**config.mk**
```make
export PLATFORM = ihp-sg13g2
export DESIGN_NAME = deserializador_fifo
export DESIGN_NICKNAME = d
export VERILOG_FILES = /design/src/rtl/deser_pkg.sv /design/src/rtl/deser_fifo.sv /design/src/rtl/deserializador_fifo.sv
export SDC_FILE = /design/constraint.sdc
export NUM_CORES = 1
export LEC_CHECK = 0
export ABC_AREA = 1
export BUFFER_PORTS_ARGS = -buffer_cell sg13g2_buf_2
export CAP_MARGIN = 5
export CORE_UTILIZATION = 55
export CTS_CLUSTER_DIAMETER = 30
export CTS_CLUSTER_SIZE = 8
export DETAILED_ROUTE_END_ITERATION = 12
export GPL_ROUTABILITY_DRIVEN = 1
export PLACE_DENSITY = 0.76
export SYNTH_ARGS = -nofsm -noshare
export SYNTH_HDL_FRONTEND = slang
export SYNTH_SLANG_ARGS = --single-unit
```
**constraint.sdc**
```tcl
create_clock -name clock_100KHz -period 1.4 [get_ports clock_100KHz]
set_input_delay 0.21 -clock clock_100KHz [delete_from_list [all_inputs] [get_ports clock_100KHz]]
set_output_delay 0.21 -clock clock_100KHz [all_outputs]
set_load 0.005 [all_outputs]
```
**src/rtl/deser_pkg.sv**
```systemverilog
// Shared types and constants for the deserializer with output word FIFO.
//   asm_state_t : assembler state machine encoding
//   LSB_FIRST_C / MSB_FIRST_C : values for the MSB_FIRST bit-order parameter
package deser_pkg;

    typedef enum logic [1:0] {
        IDLE,
        SHIFTING,
        BLOCKED
    } asm_state_t;

    localparam bit LSB_FIRST_C = 1'b0;
    localparam bit MSB_FIRST_C = 1'b1;

endpackage

```
**src/rtl/deser_fifo.sv**
```systemverilog
// Synchronous first-word-fall-through FIFO for assembled words.
// Ports:
//   clock_100KHz : clock, rising edge
//   reset        : asynchronous active-high reset (empties the FIFO)
//   push         : write push_data at the tail (ignored when full)
//   push_data    : word to write
//   pop          : advance the head (ignored when empty)
//   head         : word at the head, 0 when empty
//   count        : number of stored words, 0..DEPTH
//   full, empty  : occupancy flags decoded from count
module deser_fifo #(
    parameter int unsigned DATA_WIDTH = 8,
    parameter int unsigned DEPTH      = 4
) (
    input  logic                         clock_100KHz,
    input  logic                         reset,
    input  logic                         push,
    input  logic [DATA_WIDTH-1:0]        push_data,
    input  logic                         pop,
    output logic [DATA_WIDTH-1:0]        head,
    output logic [$clog2(DEPTH+1)-1:0]   count,
    output logic                         full,
    output logic                         empty
);

    localparam int unsigned PTR_W = $clog2(DEPTH);
    localparam int unsigned CNT_W = $clog2(DEPTH+1);

    logic [DATA_WIDTH-1:0] mem [DEPTH];
    logic [PTR_W-1:0]      wr_ptr_q, rd_ptr_q;
    logic [CNT_W-1:0]      count_q, count_d;
    logic                  do_push, do_pop;

    assign full    = (count_q == CNT_W'(DEPTH));
    assign empty   = (count_q == '0);
    assign do_push = push && !full;
    assign do_pop  = pop && !empty;
    assign count   = count_q;
    // Gate the head so a stale entry never shows while empty.
    assign head    = empty ? '0 : mem[rd_ptr_q];

    always_comb begin
        count_d = count_q;
        unique case ({do_push, do_pop})
            2'b10:   count_d = count_q + 1'b1;
            2'b01:   count_d = count_q - 1'b1;
            default: count_d = count_q;
        endcase
    end

    // Pointers wrap naturally because DEPTH is a power of two.
    always_ff @(posedge clock_100KHz or posedge reset) begin
        if (reset) begin
            wr_ptr_q <= '0;
            rd_ptr_q <= '0;
            count_q  <= '0;
        end else begin
            if (do_push) wr_ptr_q <= wr_ptr_q + 1'b1;
            if (do_pop)  rd_ptr_q <= rd_ptr_q + 1'b1;
            count_q <= count_d;
        end
    end

    // Storage needs no reset: head is masked while empty.
    always_ff @(posedge clock_100KHz) begin
        if (do_push) mem[wr_ptr_q] <= push_data;
    end

endmodule

```
**src/rtl/deserializador_fifo.sv**
```systemverilog
// Serial-to-parallel converter that assembles DATA_WIDTH-bit words and queues
// them in a DEPTH-entry FWFT FIFO.
// Ports:
//   clock_100KHz : clock, rising edge
//   reset        : asynchronous active-high reset
//   data_in      : serial data bit
//   write_in     : data_in valid this cycle
//   status_out   : a bit offered this cycle will be accepted
//   data_out     : FIFO head word (0 when empty)
//   data_ready   : FIFO non-empty
//   ack_in       : pop the head word
//   count_out    : number of buffered words
//   drop_out     : one-cycle pulse after a bit was offered with status_out low
module deserializador_fifo
    import deser_pkg::*;
#(
    parameter int unsigned DATA_WIDTH = 8,
    parameter int unsigned DEPTH      = 4,
    parameter bit          MSB_FIRST  = LSB_FIRST_C
) (
    input  logic                         clock_100KHz,
    input  logic                         reset,
    input  logic                         data_in,
    input  logic                         write_in,
    output logic                         status_out,
    output logic [DATA_WIDTH-1:0]        data_out,
    output logic                         data_ready,
    input  logic                         ack_in,
    output logic [$clog2(DEPTH+1)-1:0]   count_out,
    output logic                         drop_out
);

    localparam int unsigned CNT_W = $clog2(DATA_WIDTH);
    localparam logic [CNT_W-1:0] LAST = CNT_W'(DATA_WIDTH-1);

    asm_state_t            state_q, state_d;
    logic [CNT_W-1:0]      bit_cnt_q, bit_cnt_d;
    logic [DATA_WIDTH-1:0] shift_q, shift_d;
    logic [DATA_WIDTH-1:0] word;
    logic [CNT_W-1:0]      pos;
    logic                  drop_q;
    logic                  accept, push, pop;
    logic                  fifo_full, fifo_empty;

    // Registered-only decode: no path from write_in or ack_in.
    assign status_out = !((bit_cnt_q == LAST) && fifo_full);
    assign accept     = write_in && status_out;
    assign pop        = ack_in && !fifo_empty;
    assign data_ready = !fifo_empty;
    assign drop_out   = drop_q;

    always_comb begin
        state_d   = state_q;
        bit_cnt_d = bit_cnt_q;
        shift_d   = shift_q;
        push      = 1'b0;
        pos       = (MSB_FIRST == MSB_FIRST_C) ? (LAST - bit_cnt_q) : bit_cnt_q;
        word      = shift_q;
        word[pos] = data_in;

        unique case (state_q)
            IDLE, SHIFTING: begin
                if (accept) begin
                    if (bit_cnt_q == LAST) begin
                        // Completed word leaves on this edge, including the new bit.
                        push      = 1'b1;
                        bit_cnt_d = '0;
                        shift_d   = '0;
                        state_d   = IDLE;
                    end else begin
                        bit_cnt_d = bit_cnt_q + 1'b1;
                        shift_d   = word;
                        // The FIFO only fills from our own pushes, so full can
                        // only coincide with the last slot right here.
                        if ((bit_cnt_d == LAST) && fifo_full && !pop) begin
                            state_d = BLOCKED;
                        end else begin
                            state_d = SHIFTING;
                        end
                    end
                end
            end
            BLOCKED: begin
                if (pop) state_d = SHIFTING;
            end
            default: state_d = IDLE;
        endcase
    end

    always_ff @(posedge clock_100KHz or posedge reset) begin
        if (reset) begin
            state_q   <= IDLE;
            bit_cnt_q <= '0;
            shift_q   <= '0;
            drop_q    <= 1'b0;
        end else begin
            state_q   <= state_d;
            bit_cnt_q <= bit_cnt_d;
            shift_q   <= shift_d;
            drop_q    <= write_in && !status_out;
        end
    end

    deser_fifo #(
        .DATA_WIDTH (DATA_WIDTH),
        .DEPTH      (DEPTH)
    ) u_fifo (
        .clock_100KHz (clock_100KHz),
        .reset        (reset),
        .push         (push),
        .push_data    (word),
        .pop          (pop),
        .head         (data_out),
        .count        (count_out),
        .full         (fifo_full),
        .empty        (fifo_empty)
    );

endmodule
```
Yosys cells after proc, flatten, opt, wreduce, memory -nomap -nowiden. Memories as Yosys holds them, arrays and structs flattened. Cells that the tools add are included.

Register bits: 21. RAM bits: 32. Logic and storage cells: 60. Memories: 1.

Memories: u_fifo.mem (depth 4, width 8, rd ports 1, clocked after memory_dff 0, write ports 1, line deser_fifo.sv:29) `logic [DATA_WIDTH-1:0] mem [DEPTH];`.

Add/sub/neg operators: 5. Magnitude comparators: 2. Equal/unequal tests: 9. Mux-type cells: 17. Reduce and logical (&&, ||, !) cells: 19.

Operators by type and width (count): $mux W8 (2); $eq A3 B3 Y1 const B (3); $logic_and A1 B1 Y1 (9); $bwmux W8 (1); $mux W2 (4); $add A3 B1 Y3 const B (2); $mux W1 (6); $pmux W3 S2 (1); $add A2 B1 Y2 const B (2); $eq A2 B1 Y1 const B (2); $eq A2 B2 Y1 const B (2); $logic_not A1 Y1 (4); $lt A3 B4 Y1 const B (1); $ne A2 B2 Y1 const B (2); $pmux W2 S2 (1); $reduce_and A2 Y1 (2); $demux W1 S3 (1); $ge A3 B1 Y1 const B (1); $logic_not A3 Y1 (1); $mux W3 (1); $sub A3 B1 Y3 const B (1); $logic_not A2 Y1 (1); $reduce_bool A2 Y1 (1); $reduce_or A2 Y1 (1).

Logic depth before layout (Yosys ltp). Gate-level depths: netlist of the first run.

Word-level depth: 9. Depth in mapped cells: 9. Depth with buffers taken out: 8.

Modules after synthesis. A second synthesis of the first run with hierarchy kept.

Cell total of the unflattened synthesis: 326. Area, all modules: 4915.2 sq um.

By module, submodules not included: deser_fifo (instances 1, cells an instance 220, area an instance 3510.9 sq um, sequential area each 1910.6 sq um); deserializador_fifo (instances 1, cells an instance 106, area an instance 1404.3 sq um, sequential area each 685.8 sq um).

Worst setup path after synthesis of the first run. Ideal clock, no wire load.

Path kind: register to register. From: register bit_cnt_q[2]. To: memory u_fifo.mem[1][5]. Library setup time: 126 ps. Arrival time: 995 ps. Required time: 1274 ps. Setup slack: 278 ps. Stages on the path, launching flop included: 8. Cell sequence: dfrbpq_1 > nand3_1 > nor3_2 > nand2_2 > nor2_2 > buf_8 > nand2_1 > o21ai_1.

Cells in the longest elaborated chain, start to end: 9.

Ends and longest elaborated chain: start: declaration (line deserializador_fifo.sv:37) `logic [CNT_W-1:0] bit_cnt_q, bit_cnt_d;`; start signal: assignment (line deserializador_fifo.sv:98) `bit_cnt_q <= bit_cnt_d;`; $eq A3 B3 Y1 (line deserializador_fifo.sv:46, deserializador_fifo.sv:64); $logic_and A1 B1 Y1 (line deserializador_fifo.sv:46) `assign status_out = !((bit_cnt_q == LAST) && fifo_full);`; $logic_not A1 Y1 (line deserializador_fifo.sv:46); $logic_and A1 B1 Y1 (line deserializador_fifo.sv:47) `assign accept = write_in && status_out;`; $mux W1 (line deserializador_fifo.sv:63) `if (accept) begin`; $mux W1 (line deserializador_fifo.sv:61) `unique case (state_q)`; $logic_and A1 B1 Y1 (line deser_fifo.sv:36) `assign do_push = push && !full;`; $mux W1 (line deser_fifo.sv:66) `if (do_push) mem[wr_ptr_q] <= push_data;`; $mux W1 (not written as such) (line deser_fifo.sv:66); end: declaration (line deser_fifo.sv:29).

Several ways; a longest one is shown, not always the timed one.

Final worst setup path of the first run.
From: register u_fifo.rd_ptr_q[0]. To: output port data_out[6].

Cells in the longest elaborated chain, start to end: 2.

Ends and longest elaborated chain: start: declaration (line deser_fifo.sv:30) `logic [PTR_W-1:0] wr_ptr_q, rd_ptr_q;`; start signal: assignment (line deser_fifo.sv:59) `if (do_pop) rd_ptr_q <= rd_ptr_q + 1'b1;`; $mem_v2 Z4 W8; $mux W8 (line deser_fifo.sv:40) `assign head = empty ? '0 : mem[rd_ptr_q];`; end: declaration (line deserializador_fifo.sv:26) `output logic [DATA_WIDTH-1:0] data_out,`.

No other way between the ends.

==> impl_summary.txt, run 1 <==
----------------------------------------------------
[Cells and area]
  Sequential standard cell area ... 2600 um^2
  Area occupied by multi-input gates ... roughly 1700 um^2
  Layout cell share with drive strength beyond 1 ... 0.0995
  Layout-stage area growth over the synthesis result ... 11.8%
  Fill cell total of the finished layout ... 427
  Diode insertion count for antenna repair ... 0
  Final-stage net count ... 386

[Hold path]
  Path category of the worst min-delay check ... in -> reg
  Worst hold path cell count ... 3
  Startpoint of the most critical hold path ... write_in

[Worst setup path]
  Reg-to-reg startpoint ... bit_cnt_q[1]
  Start point of the critical path ... u_fifo.rd_ptr_q[0]
  Class of the most critical setup path ... reg -> out
  Series of cell instances along the critical path ... buf_1 -> o21ai_1 -> a21o_1 -> a21oi_1 -> buf_2
  Crit path buf inv count ... 2
  Worst path top cell family by delay ... buffers and inverters
  Maximum net fanout on the critical path ... 8
  R2r worst-path depth ... 7
  Path length in cells of the critical path ... 5
  Startpoint type of the worst setup path ... flip-flop
  Critical path's largest stage delay ... between 0.2 and 0.3 ns
  Kind of end point of the critical path ... output pin
  Crit path max-delay cell type ... sg13g2_dfrbpq_1
  Arrival time worst endpoint ... between 1 and 1.5 ns
  Required time at the worst-slack endpoint ... 1.19 ns

[Global route]
  Number of global-route vias before repair ... 2112
  Antenna violations before repair ... 0
  First-pass GRT wire length ... 12000 um
  Maximum number of pins on one net before global-route repair ... 9
  Total congestion overflow after global routing ... 0
  GRT Total Usage ... 0.0665

[CTS]
  TritonCTS clock tree ... done
  Clock latency on the worst-skew pair ... 0.23 ns
  Level count of the clock H-tree ... 3
  Total of hold buffers inserted after clock tree synthesis ... 0
  Cell at the root of the clock tree ... sg13g2_buf_4
  Clock-pin slew on the worst setup and hold paths ... about 0.050 ns
  Cts bufs inserted ... 9
  Setup Fix Bufs, Post-CTS ... 0
  Maximum buffer depth of the clock tree ... 2
  Number of sinks driven by the clock tree ... 53

[Synthesis]
  Dominant cell by count in the synthesized netlist ... sg13g2_o21ai_1
  Number of warnings reported in the yosys synthesis log ... 1
  Register bit total from synthesis ... 53
  Seq/Total Area, Yosys ... 0.546
  Number of distinct library cells after synthesis ... 22
  Most frequent cells after synthesis ... sg13g2_o21ai_1 (63), sg13g2_nand2_1 (62), sg13g2_dfrbpq_1 (53)
  Post-synthesis simple-gate area fraction ... 0.158
  Mux share of post-synthesis cell area ... 0.00382
  Share of Yosys cell area claimed by the top area cell type ... 0.546
  Largest cells by area after synthesis ... sg13g2_dfrbpq_1 (55%), sg13g2_o21ai_1 (12%), sg13g2_nand2_1 (9.5%)
  Cell taking the most area after synthesis ... sg13g2_dfrbpq_1
  Synth Instances ... between 300 and 400
  Post-synthesis share of cell area spent on xor and xnor gates ... 0.0244
  Top_reg_cell synth ... sg13g2_dfrbpq_1
  Area fraction in compound gates after synthesis ... 0.180
  Synthesized cell area ... ~4800 um^2
  Combinational family with the most area after synthesis ... compound AO/OA/AOI/OAI gates
  Synthesized area divided by synthesized cell count ... 15.2 um^2

[Routing]
  Detailed-route wire length ... ~7400 um
  Metal4 wirelength from detailed routing ... roughly 160 um
  Number of remaining DRC errors ... 0
  Wire length the detailed router placed on Metal2 ... 3920 um
  Remaining antenna violation count ... 0
  Metal3 routed WL ... about 3300 um
  Average via count per standard cell ... about 5.5
  Router iterations before antenna repair ... 4
  Via count of the routed design ... 2103
  Routed wire per std cell ... between 15 and 20 um
  Iteration-0 DRC Markers ... 130

[STA]
  Slew margin rel. ... 0.880
  Time the worst path needs with I/O delays and setup ... 1.28 ns
  Final number of hold-violating endpoints ... 0
  Hold slack final ... between 0.1 and 0.15 ns
  Number of max-fanout violations in the final report ... 0
  Number of pins exceeding their max-slew limit in the final report ... 0
  Actual transition at the worst max-transition pin ... roughly 0.3 ns
  Setup repair after global routing missed its margin ... false
  Ratio of final minimum period to clock period ... 0.914
  Worst clock skew ... 0.00220 ns
  Number of failing setup endpoints in the final timing report ... 0
  Maximum clock frequency ... 781 MHz
  Final TNS setup ... 0 ns

[Placed design]
  Post-DP HPWL ... 5730 um
  Port Buffer Count ... 18
  Routability-driven placement congestion ratio ... just under 0.5

[Floorplan]
  Starting density of the core ... 0.566
  Core Box Area ... about 8400 um^2
  Die Footprint ... 16400 um^2
  Die Y-Extent ... 128 um
  IO Pins ... 19
  Tap cell count ... 0
  Die width ... between 100 and 150 um
  FP Rows ... 24

[Outcome]
  Status ... finished clean

[Pwr]
  Static power due to leakage ... roughly 220 nW
  Power density cells ... roughly 1000 nW/um^2
  Maximum vdd drop ... a little over 8000 uV

[Job]
  Count of max-cap constraint violations ... 0

----------------------------------------------------
==> layout make-up <==
type,instances,share of cell area
Clock buffer,9,0.0246
Clock inverter,3,0.00307
Inverter,49,0.0509
Multi-Input combinational cell,196,0.328
Sequential cell,53,0.488
Tie cell,32,0.0437
Timing Repair Buffer,40,0.0618
==> cell usage in the layout, fill, tap and decap left out <==
cell type	netlist	final
sg13g2_nor2_1	13	13
sg13g2_mux2_1	1	1
sg13g2_buf_2	2	21
sg13g2_inv_2	1	2
sg13g2_nor2_2	3	3
sg13g2_a21o_1	8	8
sg13g2_nand2_2	1	2
sg13g2_nand2_1	62	61
sg13g2_nand3_1	12	12
sg13g2_nor3_2	1	1
sg13g2_xnor2_1	8	8
sg13g2_nor3_1	2	2
sg13g2_o21ai_1	63	63
sg13g2_tiehi	1	32
sg13g2_buf_4	2	9
sg13g2_a21oi_1	20	20
sg13g2_inv_1	48	50
sg13g2_nor2b_1	1	1
sg13g2_dfrbpq_1	53	53
sg13g2_and2_1	1	1
sg13g2_buf_1	7	19
==> per-stage QoR <==
stage	instances	util	worst slack (ns)	cell area, um^2	power [mW]
finish	382	0.633	0.120	5320	5.29
floorplan	343	-	0.278	4980	4.18
global route	382	0.633	0.00159	5320	5.64
detailed placement	370	0.614	0.143	5160	4.75
CTS	382	0.631	0.0602	5310	5.32
global placement	370	0.614	0.193	5160	4.70
==> flip-flops by register name, indices dropped and copies added, names as in the netlist <==
register,cells
u_fifo.wr_ptr_q,2
u_fifo.mem,32
u_fifo.rd_ptr_q,2
drop_out,1
state_q,2
u_fifo.count,3
bit_cnt_q,3
shift_q,8
==> kinds of logic (layout without fill, tap and decap cells) <==
family | count (synthesis) | after routing
multiplexers | 1 | 1
XOR/XNOR | 8 | 8
flip-flops | 53 | 53
buffers and inverters | 62 | 101
AO/OA/AOI/OAI | 91 | 91
AND/OR/NAND/NOR | 96 | 96
other | 1 | 32
==> routing by layer <==
layer	global-route usage	up-vias	part of all wire
Metal5	0	-	0.0035
Metal4	0	4	0.021
Metal3	0.107	29	0.45
Metal2	0.165	915	0.53
Metal1	-	1155	-
==> tightest hold or removal path, cell delays in order <==
cell and delay [ns]:
sg13g2_buf_2 0.06, sg13g2_inv_2 0.03, sg13g2_nor2_1 0.03
==> final timing paths <==
kind / end / slack [ns]
worst max-delay path: data_out[6] / 0.12
worst min-delay path: drop_out / 0.13
worst max register to register: u_fifo.mem[1][4] / 0.13
worst min register to register: shift_q[7] / 0.29
max in group asynchronous: u_fifo.wr_ptr_q[0] / 0.76
min in group asynchronous: u_fifo.count[2] / 0.35
==> power by group <==
group,switching (mW),internal (mW)
registers,0.234,2.87
clock network,0.317,0.243
logic,0.969,0.653
==> what timing repair did <==
item / CTS / global route
endpoints found under the setup margin: 2 / 9
pin swaps: 0 / 1
resized for setup: 1 / 4
Note: power is estimated with default switching activity, not from simulation.
==> inputs of run 2 (changes only) <==
--- a/config.mk
+++ b/config.mk
@@ -7,13 +7,11 @@
 export LEC_CHECK = 0
 export ABC_AREA = 1
 export BUFFER_PORTS_ARGS = -buffer_cell sg13g2_buf_2
-export CAP_MARGIN = 5
-export CORE_UTILIZATION = 55
+export CORE_UTILIZATION = 45
 export CTS_CLUSTER_DIAMETER = 30
 export CTS_CLUSTER_SIZE = 8
 export DETAILED_ROUTE_END_ITERATION = 12
 export GPL_ROUTABILITY_DRIVEN = 1
-export PLACE_DENSITY = 0.76
 export SYNTH_ARGS = -nofsm -noshare
 export SYNTH_HDL_FRONTEND = slang
 export SYNTH_SLANG_ARGS = --single-unit
==> run 2 against run 1 <==
- non-clock buffer count grew 1
- via count shrank 1.2%
- cell area is essentially flat
- combinational power is essentially flat
- critical path depth is the same
- setup slack lost 0.0067 ns
- cell count grew 0.26%
- maximum frequency shrank 0.52%
- largest power group unchanged
- worst hold slack is essentially flat
- largest cell class unchanged
- sequential share of layout area is essentially flat
- routed wire length is essentially flat
==> impl_summary.txt, run 2 (synthesis results as in run 1) <==
----------------------------------------------------
[CTS]
  TritonCTS clock tree ... done (unchanged)
  Number of instances resized during post-cts repair ... 0 (was 1)
  Clock latency on the worst-skew pair ... 0.23 ns (about the same)
  Maximum buffer depth of the clock tree ... 2 (unchanged)
  Level count of the clock H-tree ... 3 (unchanged)
  Setup Fix Bufs, Post-CTS ... 0 (unchanged)
  Total of hold buffers inserted after clock tree synthesis ... 0 (unchanged)
  Clock-pin slew on the worst setup and hold paths ... 0.05 ns (about the same)
  Cts bufs inserted ... 9 (unchanged)
  Cell at the root of the clock tree ... sg13g2_buf_4 (unchanged)
  Number of sinks driven by the clock tree ... 53 (unchanged)

[Floorplan]
  Starting density of the core ... 0.473 (was 0.566)
  Die width ... 138 um (was 128 um)
  FP Rows ... 26 (was 24)
  Core Box Area ... 10000 um^2 (was 8400 um^2)
  Tap cell count ... 0 (unchanged)
  Die Footprint ... 19000 um^2 (was 16400 um^2)
  Die Y-Extent ... 138 um (was 128 um)
  IO Pins ... 19 (unchanged)

[STA]
  Actual transition at the worst max-transition pin ... 0.291 ns (was 0.302 ns)
  Slew margin rel. ... 0.884 (was 0.880)
  Number of failing setup endpoints in the final timing report ... 0 (unchanged)
  Number of max-fanout violations in the final report ... 0 (unchanged)
  Time the worst path needs with I/O delays and setup ... 1.29 ns (was 1.28 ns)
  Final TNS setup ... 0 ns (unchanged)
  Setup repair after global routing missed its margin ... false (unchanged)
  Maximum clock frequency ... 777 MHz (was 781 MHz)
  Ratio of final minimum period to clock period ... 0.919 (was 0.914)
  Number of pins exceeding their max-slew limit in the final report ... 0 (unchanged)
  Final number of hold-violating endpoints ... 0 (unchanged)
  Worst clock skew ... 0.00486 ns (was 0.00220 ns)

[Routing]
  Top metal layer carrying routed signals ... Metal4 (was Metal5)
  Routed wire per std cell ... 19.4 um (was 19.5 um)
  Average via count per standard cell ... 5.42 (was 5.51)
  Iteration-0 DRC Markers ... 90 (was 130)
  Number of remaining DRC errors ... 0 (unchanged)
  Metal3 routed WL ... 3520 um (was 3340 um)
  Wire length the detailed router placed on Metal2 ... 3840 um (was 3920 um)
  Via count of the routed design ... 2077 (was 2103)
  Metal4 wirelength from detailed routing ... 87 um (was 156 um)
  Detailed-route wire length ... 7440 um (was 7450 um)
  Remaining antenna violation count ... 0 (unchanged)
  Router iterations before antenna repair ... 4 (unchanged)

[Worst setup path]
  Required time at the worst-slack endpoint ... 1.19 ns (about the same)
  Maximum net fanout on the critical path ... 8 (unchanged)
  Slack of the worst reg-to-reg path ... 0.12 ns (was 0.13 ns)
  Kind of end point of the critical path ... output pin (unchanged)
  Class of the most critical setup path ... reg -> out (unchanged)
  Startpoint type of the worst setup path ... flip-flop (unchanged)
  R2r worst-path depth ... 5 (was 7)
  End of the worst register-to-register path ... u_fifo.mem[2][7] (was u_fifo.mem[1][4])
  Arrival time worst endpoint ... 1.08 ns (was 1.07 ns)
  Reg-to-reg startpoint ... bit_cnt_q[2] (was bit_cnt_q[1])

[Global route]
  GRT Total Usage ... 0.0560 (was 0.0665)
  Maximum number of pins on one net before global-route repair ... 9 (unchanged)
  Antenna violations before repair ... 0 (unchanged)
  First-pass GRT wire length ... 12000 um (about the same)
  Total congestion overflow after global routing ... 0 (unchanged)
  Number of global-route vias before repair ... 2114 (was 2112)

[Pwr]
  Power density cells ... 991 nW/um^2 (was 995 nW/um^2)
  Sum of internal, switching and leakage power ... 5.27 mW (was 5.29 mW)
  Static power due to leakage ... 312 nW (was 219 nW)
  Maximum vdd drop ... 11600 uV (was 8290 uV)

[Cells and area]
  Most used cells in the layout excluding fill and tap cells ... sg13g2_o21ai_1 (63), sg13g2_nand2_1 (62), sg13g2_dfrbpq_1 (53) (was sg13g2_o21ai_1 (63), sg13g2_nand2_1 (61), sg13g2_dfrbpq_1 (53))
  Number of flip-flops in the largest register ... 32 (unchanged)
  Diode insertion count for antenna repair ... 0 (unchanged)
  Fill cell total of the finished layout ... 598 (was 427)
  Final-stage net count ... 387 (was 386)
  Layout-stage area growth over the synthesis result ... 11.9% (was 11.8%)
  Most flops, register ... u_fifo.mem (unchanged)
  Largest registers ranked by flip-flop count ... u_fifo.mem: 32 flops, shift_q: 8 flops (unchanged)
  Layout cell share with drive strength beyond 1 ... 0.0914 (was 0.0995)
  Most frequent standard cell in the layout excluding fill and tap cells ... sg13g2_o21ai_1 (unchanged)

[Placed design]
  Port Buffer Count ... 18 (unchanged)
  Post-DP HPWL ... 5880 um (was 5730 um)
  Routability-driven placement congestion ratio ... 0.494 (was 0.485)

[Hold path]
  Endpoint of the worst hold path ... drop_out (unchanged)
  Path category of the worst min-delay check ... in -> reg (unchanged)
  Startpoint of the most critical hold path ... write_in (unchanged)
  Worst hold path cell count ... 3 (unchanged)

[Job]
  Count of max-cap constraint violations ... 0 (unchanged)

[Outcome]
  Status ... finished clean (unchanged)

----------------------------------------------------
-- run 2: report_power, final --
part           internal, mW  switching, mW
Sequential             2.87          0.236
Combinational         0.645          0.956
Clock                 0.244          0.318
Total                  3.76           1.51
-- run 2: worst max-delay path, stage by stage, from the launching register on --
cell and delay, ns:
sg13g2_dfrbpq_1 0.28, sg13g2_buf_1 0.20, sg13g2_o21ai_1 0.10, sg13g2_a21o_1 0.12, sg13g2_a21oi_1 0.07, sg13g2_buf_2 0.09
-- run 2: routing by layer --
layer   vias up  track usage
Metal5        -            0
Metal4        0            0
Metal3       21       0.0934
Metal2      907        0.136
Metal1     1149            -
-- run 2: cell type report --
class / count / area, um^2 / share of cell area
Sequential cell: 53 / 2600 / 0.488
Clock buffer: 9 / 131 / 0.0246
Multi-Input combinational cell: 196 / 1740 / 0.327
Tie cell: 32 / 232 / 0.0437
Timing Repair Buffer: 41 / 332 / 0.0624
Clock inverter: 3 / 16.3 / 0.00307
Inverter: 49 / 274 / 0.0515
-- run 2: metrics by stage --
stage | utilization | setup slack [ns] | area (um^2) | hold WS (ns) | cells
after floorplan | - | 0.278 | 4980 | 0.254 | 343
after global placement | 0.514 | 0.140 | 5170 | 0.269 | 371
after detailed placement | 0.514 | 0.0997 | 5170 | 0.268 | 371
after CTS | 0.529 | 0.0404 | 5310 | 0.126 | 383
after global routing | 0.529 | 0.00472 | 5320 | 0.118 | 383
final | 0.529 | 0.114 | 5320 | 0.132 | 383
-- run 2: worst max path at each step --
stage | from | to | slack (ns) | cells past startpoint
3_3_place_gp | write_in | u_fifo.mem[2][7] | 0.14 | 8
6_report | u_fifo.rd_ptr_q[0] | data_out[4] | 0.11 | 5
5_1_grt | bit_cnt_q[2] | u_fifo.mem[0][2] | 0.005 | 5
3_5_place_dp | bit_cnt_q[2] | u_fifo.mem[2][7] | 0.1 | 5
4_1_cts | u_fifo.count[0] | data_out[2] | 0.04 | 5
2_1_floorplan | bit_cnt_q[2] | u_fifo.mem[1][5] | 0.28 | 7
==> inputs of run 3 (changes only) <==
--- a/config.mk
+++ b/config.mk
@@ -12,6 +12,8 @@
 export CTS_CLUSTER_SIZE = 8
 export DETAILED_ROUTE_END_ITERATION = 12
 export GPL_ROUTABILITY_DRIVEN = 1
+export RECOVER_POWER = 50
 export SYNTH_ARGS = -nofsm -noshare
 export SYNTH_HDL_FRONTEND = slang
+export SYNTH_HIERARCHICAL = 1
 export SYNTH_SLANG_ARGS = --single-unit
==> run 3 against run 2 <==
- setup slack got worse by 0.0079 ns
- clock power is 2% higher
- routed wire length rose by 5.5%
- die area increased by 2.5%
==> impl_summary.txt, run 3 <==
----------------------------------------------------
[Outcome]
  Status ... finished clean (unchanged)

[Synthesis]
  Post-synthesis simple-gate area fraction ... 0.231 (was 0.158)
  Post-synthesis share of cell area spent on xor and xnor gates ... 0.0207 (was 0.0244)
  Share of Yosys cell area claimed by the top area cell type ... 0.528 (was 0.546)
  Synthesized cell area ... 4920 um^2 (was 4760 um^2)
  Top_reg_cell synth ... sg13g2_dfrbpq_1 (unchanged)
  Mux share of post-synthesis cell area ... 0.00369 (was 0.00382)
  Largest cells by area after synthesis ... sg13g2_dfrbpq_1 (53%), sg13g2_nand2_1 (12%), sg13g2_o21ai_1 (9.6%) (was sg13g2_dfrbpq_1 (55%), sg13g2_o21ai_1 (12%), sg13g2_nand2_1 (9.5%))
  Number of warnings reported in the yosys synthesis log ... 4 (was 1)
  Number of distinct library cells after synthesis ... 22 (unchanged)
  Register bit total from synthesis ... 53 (unchanged)
  Seq/Total Area, Yosys ... 0.528 (was 0.546)
  Synthesized area divided by synthesized cell count ... 15.1 um^2 (was 15.2 um^2)
  Combinational family with the most area after synthesis ... simple AND/OR/NAND/NOR gates (was compound AO/OA/AOI/OAI gates)
  Dominant cell by count in the synthesized netlist ... sg13g2_nand2_1 (was sg13g2_o21ai_1)
  Synth Instances ... 326 (was 312)
  Cell taking the most area after synthesis ... sg13g2_dfrbpq_1 (unchanged)
  Area fraction in compound gates after synthesis ... 0.129 (was 0.180)
  Most frequent cells after synthesis ... sg13g2_nand2_1 (79), sg13g2_dfrbpq_1 (53), sg13g2_o21ai_1 (52) (was sg13g2_o21ai_1 (63), sg13g2_nand2_1 (62), sg13g2_dfrbpq_1 (53))

[Routing]
  Remaining antenna violation count ... 0 (unchanged)
  Average via count per standard cell ... 5.48 (was 5.42)
  Iteration-0 DRC Markers ... 138 (was 90)
  Number of remaining DRC errors ... 0 (unchanged)
  Detailed-route wire length ... 7850 um (was 7440 um)
  Routed wire per std cell ... 19.3 um (was 19.4 um)
  Via count of the routed design ... 2224 (was 2077)
  Router iterations before antenna repair ... 4 (unchanged)

[Worst setup path]
  Path length in cells of the critical path ... 5 (unchanged)
  Most used cell along the critical path ... sg13g2_buf_2
  Class of the most critical setup path ... reg -> out (unchanged)
  R2r worst-path depth ... 10 (was 5)
  Kind of end point of the critical path ... output pin (unchanged)
  Maximum net fanout on the critical path ... 8 (unchanged)
  Critical path's largest stage delay ... 0.19 ns (was 0.28 ns)
  Reg-to-reg startpoint ... bit_cnt_q[1] (was bit_cnt_q[2])
  Arrival time worst endpoint ... 1.08 ns (about the same)
  Series of cell instances along the critical path ... buf_1 -> nor3_2 -> buf_2 -> a21oi_1 -> buf_2 (was buf_1 -> o21ai_1 -> a21o_1 -> a21oi_1 -> buf_2)
  Slack of the worst reg-to-reg path ... 0.11 ns (was 0.12 ns)
  Crit path max-delay cell type ... sg13g2_dfrbpq_1 (unchanged)
  End of the worst register-to-register path ... u_fifo/mem[3][1] (was u_fifo.mem[2][7])
  Crit path buf inv count ... 3 (was 2)
  Startpoint type of the worst setup path ... flip-flop (unchanged)
  Worst path top cell family by delay ... buffers and inverters (unchanged)
  Required time at the worst-slack endpoint ... 1.19 ns (about the same)

[STA]
  Maximum clock frequency ... 773 MHz (was 777 MHz)
  Post-route worst setup slack ... 0.106 ns (was 0.114 ns)
  Actual transition at the worst max-transition pin ... 0.225 ns (was 0.291 ns)
  Worst clock skew ... 0.00476 ns (was 0.00486 ns)
  Final number of hold-violating endpoints ... 0 (unchanged)
  Number of max-fanout violations in the final report ... 0 (unchanged)
  Number of pins exceeding their max-slew limit in the final report ... 0 (unchanged)
  Ratio of final minimum period to clock period ... 0.924 (was 0.919)
  Slew margin rel. ... 0.910 (was 0.884)
  Hold slack final ... 0.137 ns (was 0.132 ns)
  Time the worst path needs with I/O delays and setup ... 1.29 ns (about the same)
  Number of failing setup endpoints in the final timing report ... 0 (unchanged)

[Global route]
  First-pass GRT wire length ... 12800 um (was 12000 um)
  Antenna violations before repair ... 0 (unchanged)
  Total congestion overflow after global routing ... 0 (unchanged)
  Maximum number of pins on one net before global-route repair ... 9 (unchanged)
  GRT Total Usage ... 0.0583 (was 0.0560)
  Number of global-route vias before repair ... 2216 (was 2114)

[CTS]
  Number of sinks driven by the clock tree ... 53 (unchanged)
  Maximum buffer depth of the clock tree ... 2 (unchanged)
  Clock latency on the worst-skew pair ... 0.23 ns (about the same)
  Cell at the root of the clock tree ... sg13g2_buf_4 (unchanged)
  TritonCTS clock tree ... done (unchanged)
  Total of hold buffers inserted after clock tree synthesis ... 0 (unchanged)
  Cts bufs inserted ... 9 (unchanged)
  Clock-pin slew on the worst setup and hold paths ... 0.05 ns (about the same)
  Level count of the clock H-tree ... 3 (unchanged)

[Cells and area]
  Finished layout cell area ... 5550 um^2 (was 5320 um^2)
  Most flops, register ... u_fifo/mem (was u_fifo.mem)
  Layout cell share with drive strength beyond 1 ... 0.131 (was 0.0914)
  Diode insertion count for antenna repair ... 0 (unchanged)
  Final-stage net count ... 410 (was 387)
  Layout-stage area growth over the synthesis result ... 12.9% (was 11.9%)
  Most frequent standard cell in the layout excluding fill and tap cells ... sg13g2_nand2_1 (was sg13g2_o21ai_1)
  Number of flip-flops in the largest register ... 32 (unchanged)
  Most used cells in the layout excluding fill and tap cells ... sg13g2_nand2_1 (79), sg13g2_o21ai_1 (52), sg13g2_dfrbpq_1 (51) (was sg13g2_o21ai_1 (63), sg13g2_nand2_1 (62), sg13g2_dfrbpq_1 (53))
  Largest registers ranked by flip-flop count ... u_fifo/mem: 32 flops, shift_q: 8 flops (was u_fifo.mem: 32 flops, shift_q: 8 flops)
  Filler-free cell count of the finished design ... 406 (was 383)
  Fill cell total of the finished layout ... 624 (was 598)

[Pwr]
  Power density cells ... 958 nW/um^2 (was 991 nW/um^2)
  Internal power ... 3.76 mW (about the same)
  Power dissipated by switching net loads ... 1.56 mW (was 1.51 mW)
  Fraction of power spent switching nets ... 0.293 (was 0.286)
  Combinational cell fraction of total power ... 0.323 (was 0.304)
  Sequential share of power ... 0.569 (was 0.590)
  Static power due to leakage ... 338 nW (was 312 nW)
  Maximum vdd drop ... 7010 uV (was 11600 uV)
  Part of the total power dissipated in the clock network ... 0.108 (was 0.106)

[Placed design]
  Placed Cells incl. Taps ... 390 (was 371)
  Routability-driven placement congestion ratio ... 0.452 (was 0.494)
  Total cell area at the placement stage ... 5330 um^2 (was 5170 um^2)
  Port Buffer Count ... 18 (unchanged)
  Worst setup slack after placement ... 0.00825 ns (was 0.0997 ns)
  Post-DP HPWL ... 5930 um (was 5880 um)

[Floorplan]
  Die Footprint ... 19500 um^2 (was 19000 um^2)
  Tap cell count ... 0 (unchanged)
  Die Y-Extent ... 140 um (was 138 um)
  Core Box Area ... 10600 um^2 (was 10000 um^2)
  Die width ... 140 um (was 138 um)
  FP Rows ... 27 (was 26)
  IO Pins ... 19 (unchanged)
  Starting density of the core ... 0.462 (was 0.473)

[Hold path]
  Startpoint of the most critical hold path ... write_in (unchanged)
  Endpoint of the worst hold path ... drop_out (unchanged)
  Path category of the worst min-delay check ... in -> reg (unchanged)
  Worst hold path cell count ... 2 (was 3)

[Job]
  Count of max-cap constraint violations ... 0 (unchanged)

----------------------------------------------------
## run 3: power groups by stage
| stage | sequential [mW] | clock [mW] | combinational (mW) |
|---|---|---|---|
| final | 3.02 | 0.576 | 1.72 |
| after global routing | 3.06 | 0.653 | 1.97 |
| after CTS | 3.02 | 0.595 | 1.69 |
| after detailed placement | 3.06 | 0 | 1.68 |
| after global placement | 3.05 | 0 | 1.66 |
| after floorplan | 3.02 | 0 | 1.17 |
## run 3: worst register-to-register path, delay by kind of cell, from the launching register on
family | cells | stage delay [ns]
AOI/OAI and AO/OA | 1 | 0.10
buffers and inverters | 3 | 0.30
DFF | 1 | 0.24
and+or+nand+nor | 6 | 0.52
## run 3: metal layers
metal	vias up	wire length (um)	GRT usage
Metal1	1202	-	-
Metal2	982	4200	0.149
Metal3	40	3410	0.0910
Metal4	0	243	0
Metal5	-	0	0
## run 3: repair_timing
action,CTS,global route
gates resized for setup,1,17
setup endpoints to repair,1,40
pin swaps,0,1
endpoints found under the hold margin,0,0
setup buffers,0,4
## run 3: how the worst max path moves through the flow
stage | to | slack, ns | from
2_1_floorplan | u_fifo/mem[0][0] | 0.11 | u_fifo/count[0]
3_3_place_gp | u_fifo/mem[2][1] | 0.05 | bit_cnt_q[2]
3_5_place_dp | u_fifo/mem[2][4] | 0.008 | bit_cnt_q[1]
4_1_cts | u_fifo/mem[2][1] | 0.005 | bit_cnt_q[1]
5_1_grt | u_fifo/mem[3][3] | -0.01 | u_fifo/count[1]
6_report | data_out[7] | 0.11 | u_fifo/count[2]
## run 3: cells by family (layout without fill, tap and decap cells)
group / count (synthesis) / in the layout
flip-flops: 53 / 53
other: 1 / 32
buffers and inverters: 54 / 103
multiplexers: 1 / 1
XOR/XNOR: 7 / 7
AO/OA/AOI/OAI: 70 / 70
AND/OR/NAND/NOR: 140 / 140
## run 3: metrics by stage
step,total power [mW],utilization,setup TNS (ns)
floorplan,4.18,-,0
global route,5.68,0.522,-0.0271
global placement,4.71,0.501,0
finish,5.32,0.522,0
CTS,5.31,0.515,0
detailed placement,4.74,0.501,0
## run 3: cell type report
cell class | instances | area, um^2 | share of cell area
Inverter | 43 | 236 | 0.0425
Tie cell | 32 | 232 | 0.0418
Sequential cell | 53 | 2600 | 0.468
Multi-Input combinational cell | 218 | 1900 | 0.342
Timing Repair Buffer | 48 | 435 | 0.0785
Clock buffer | 9 | 131 | 0.0235
Clock inverter | 3 | 16.3 | 0.00294
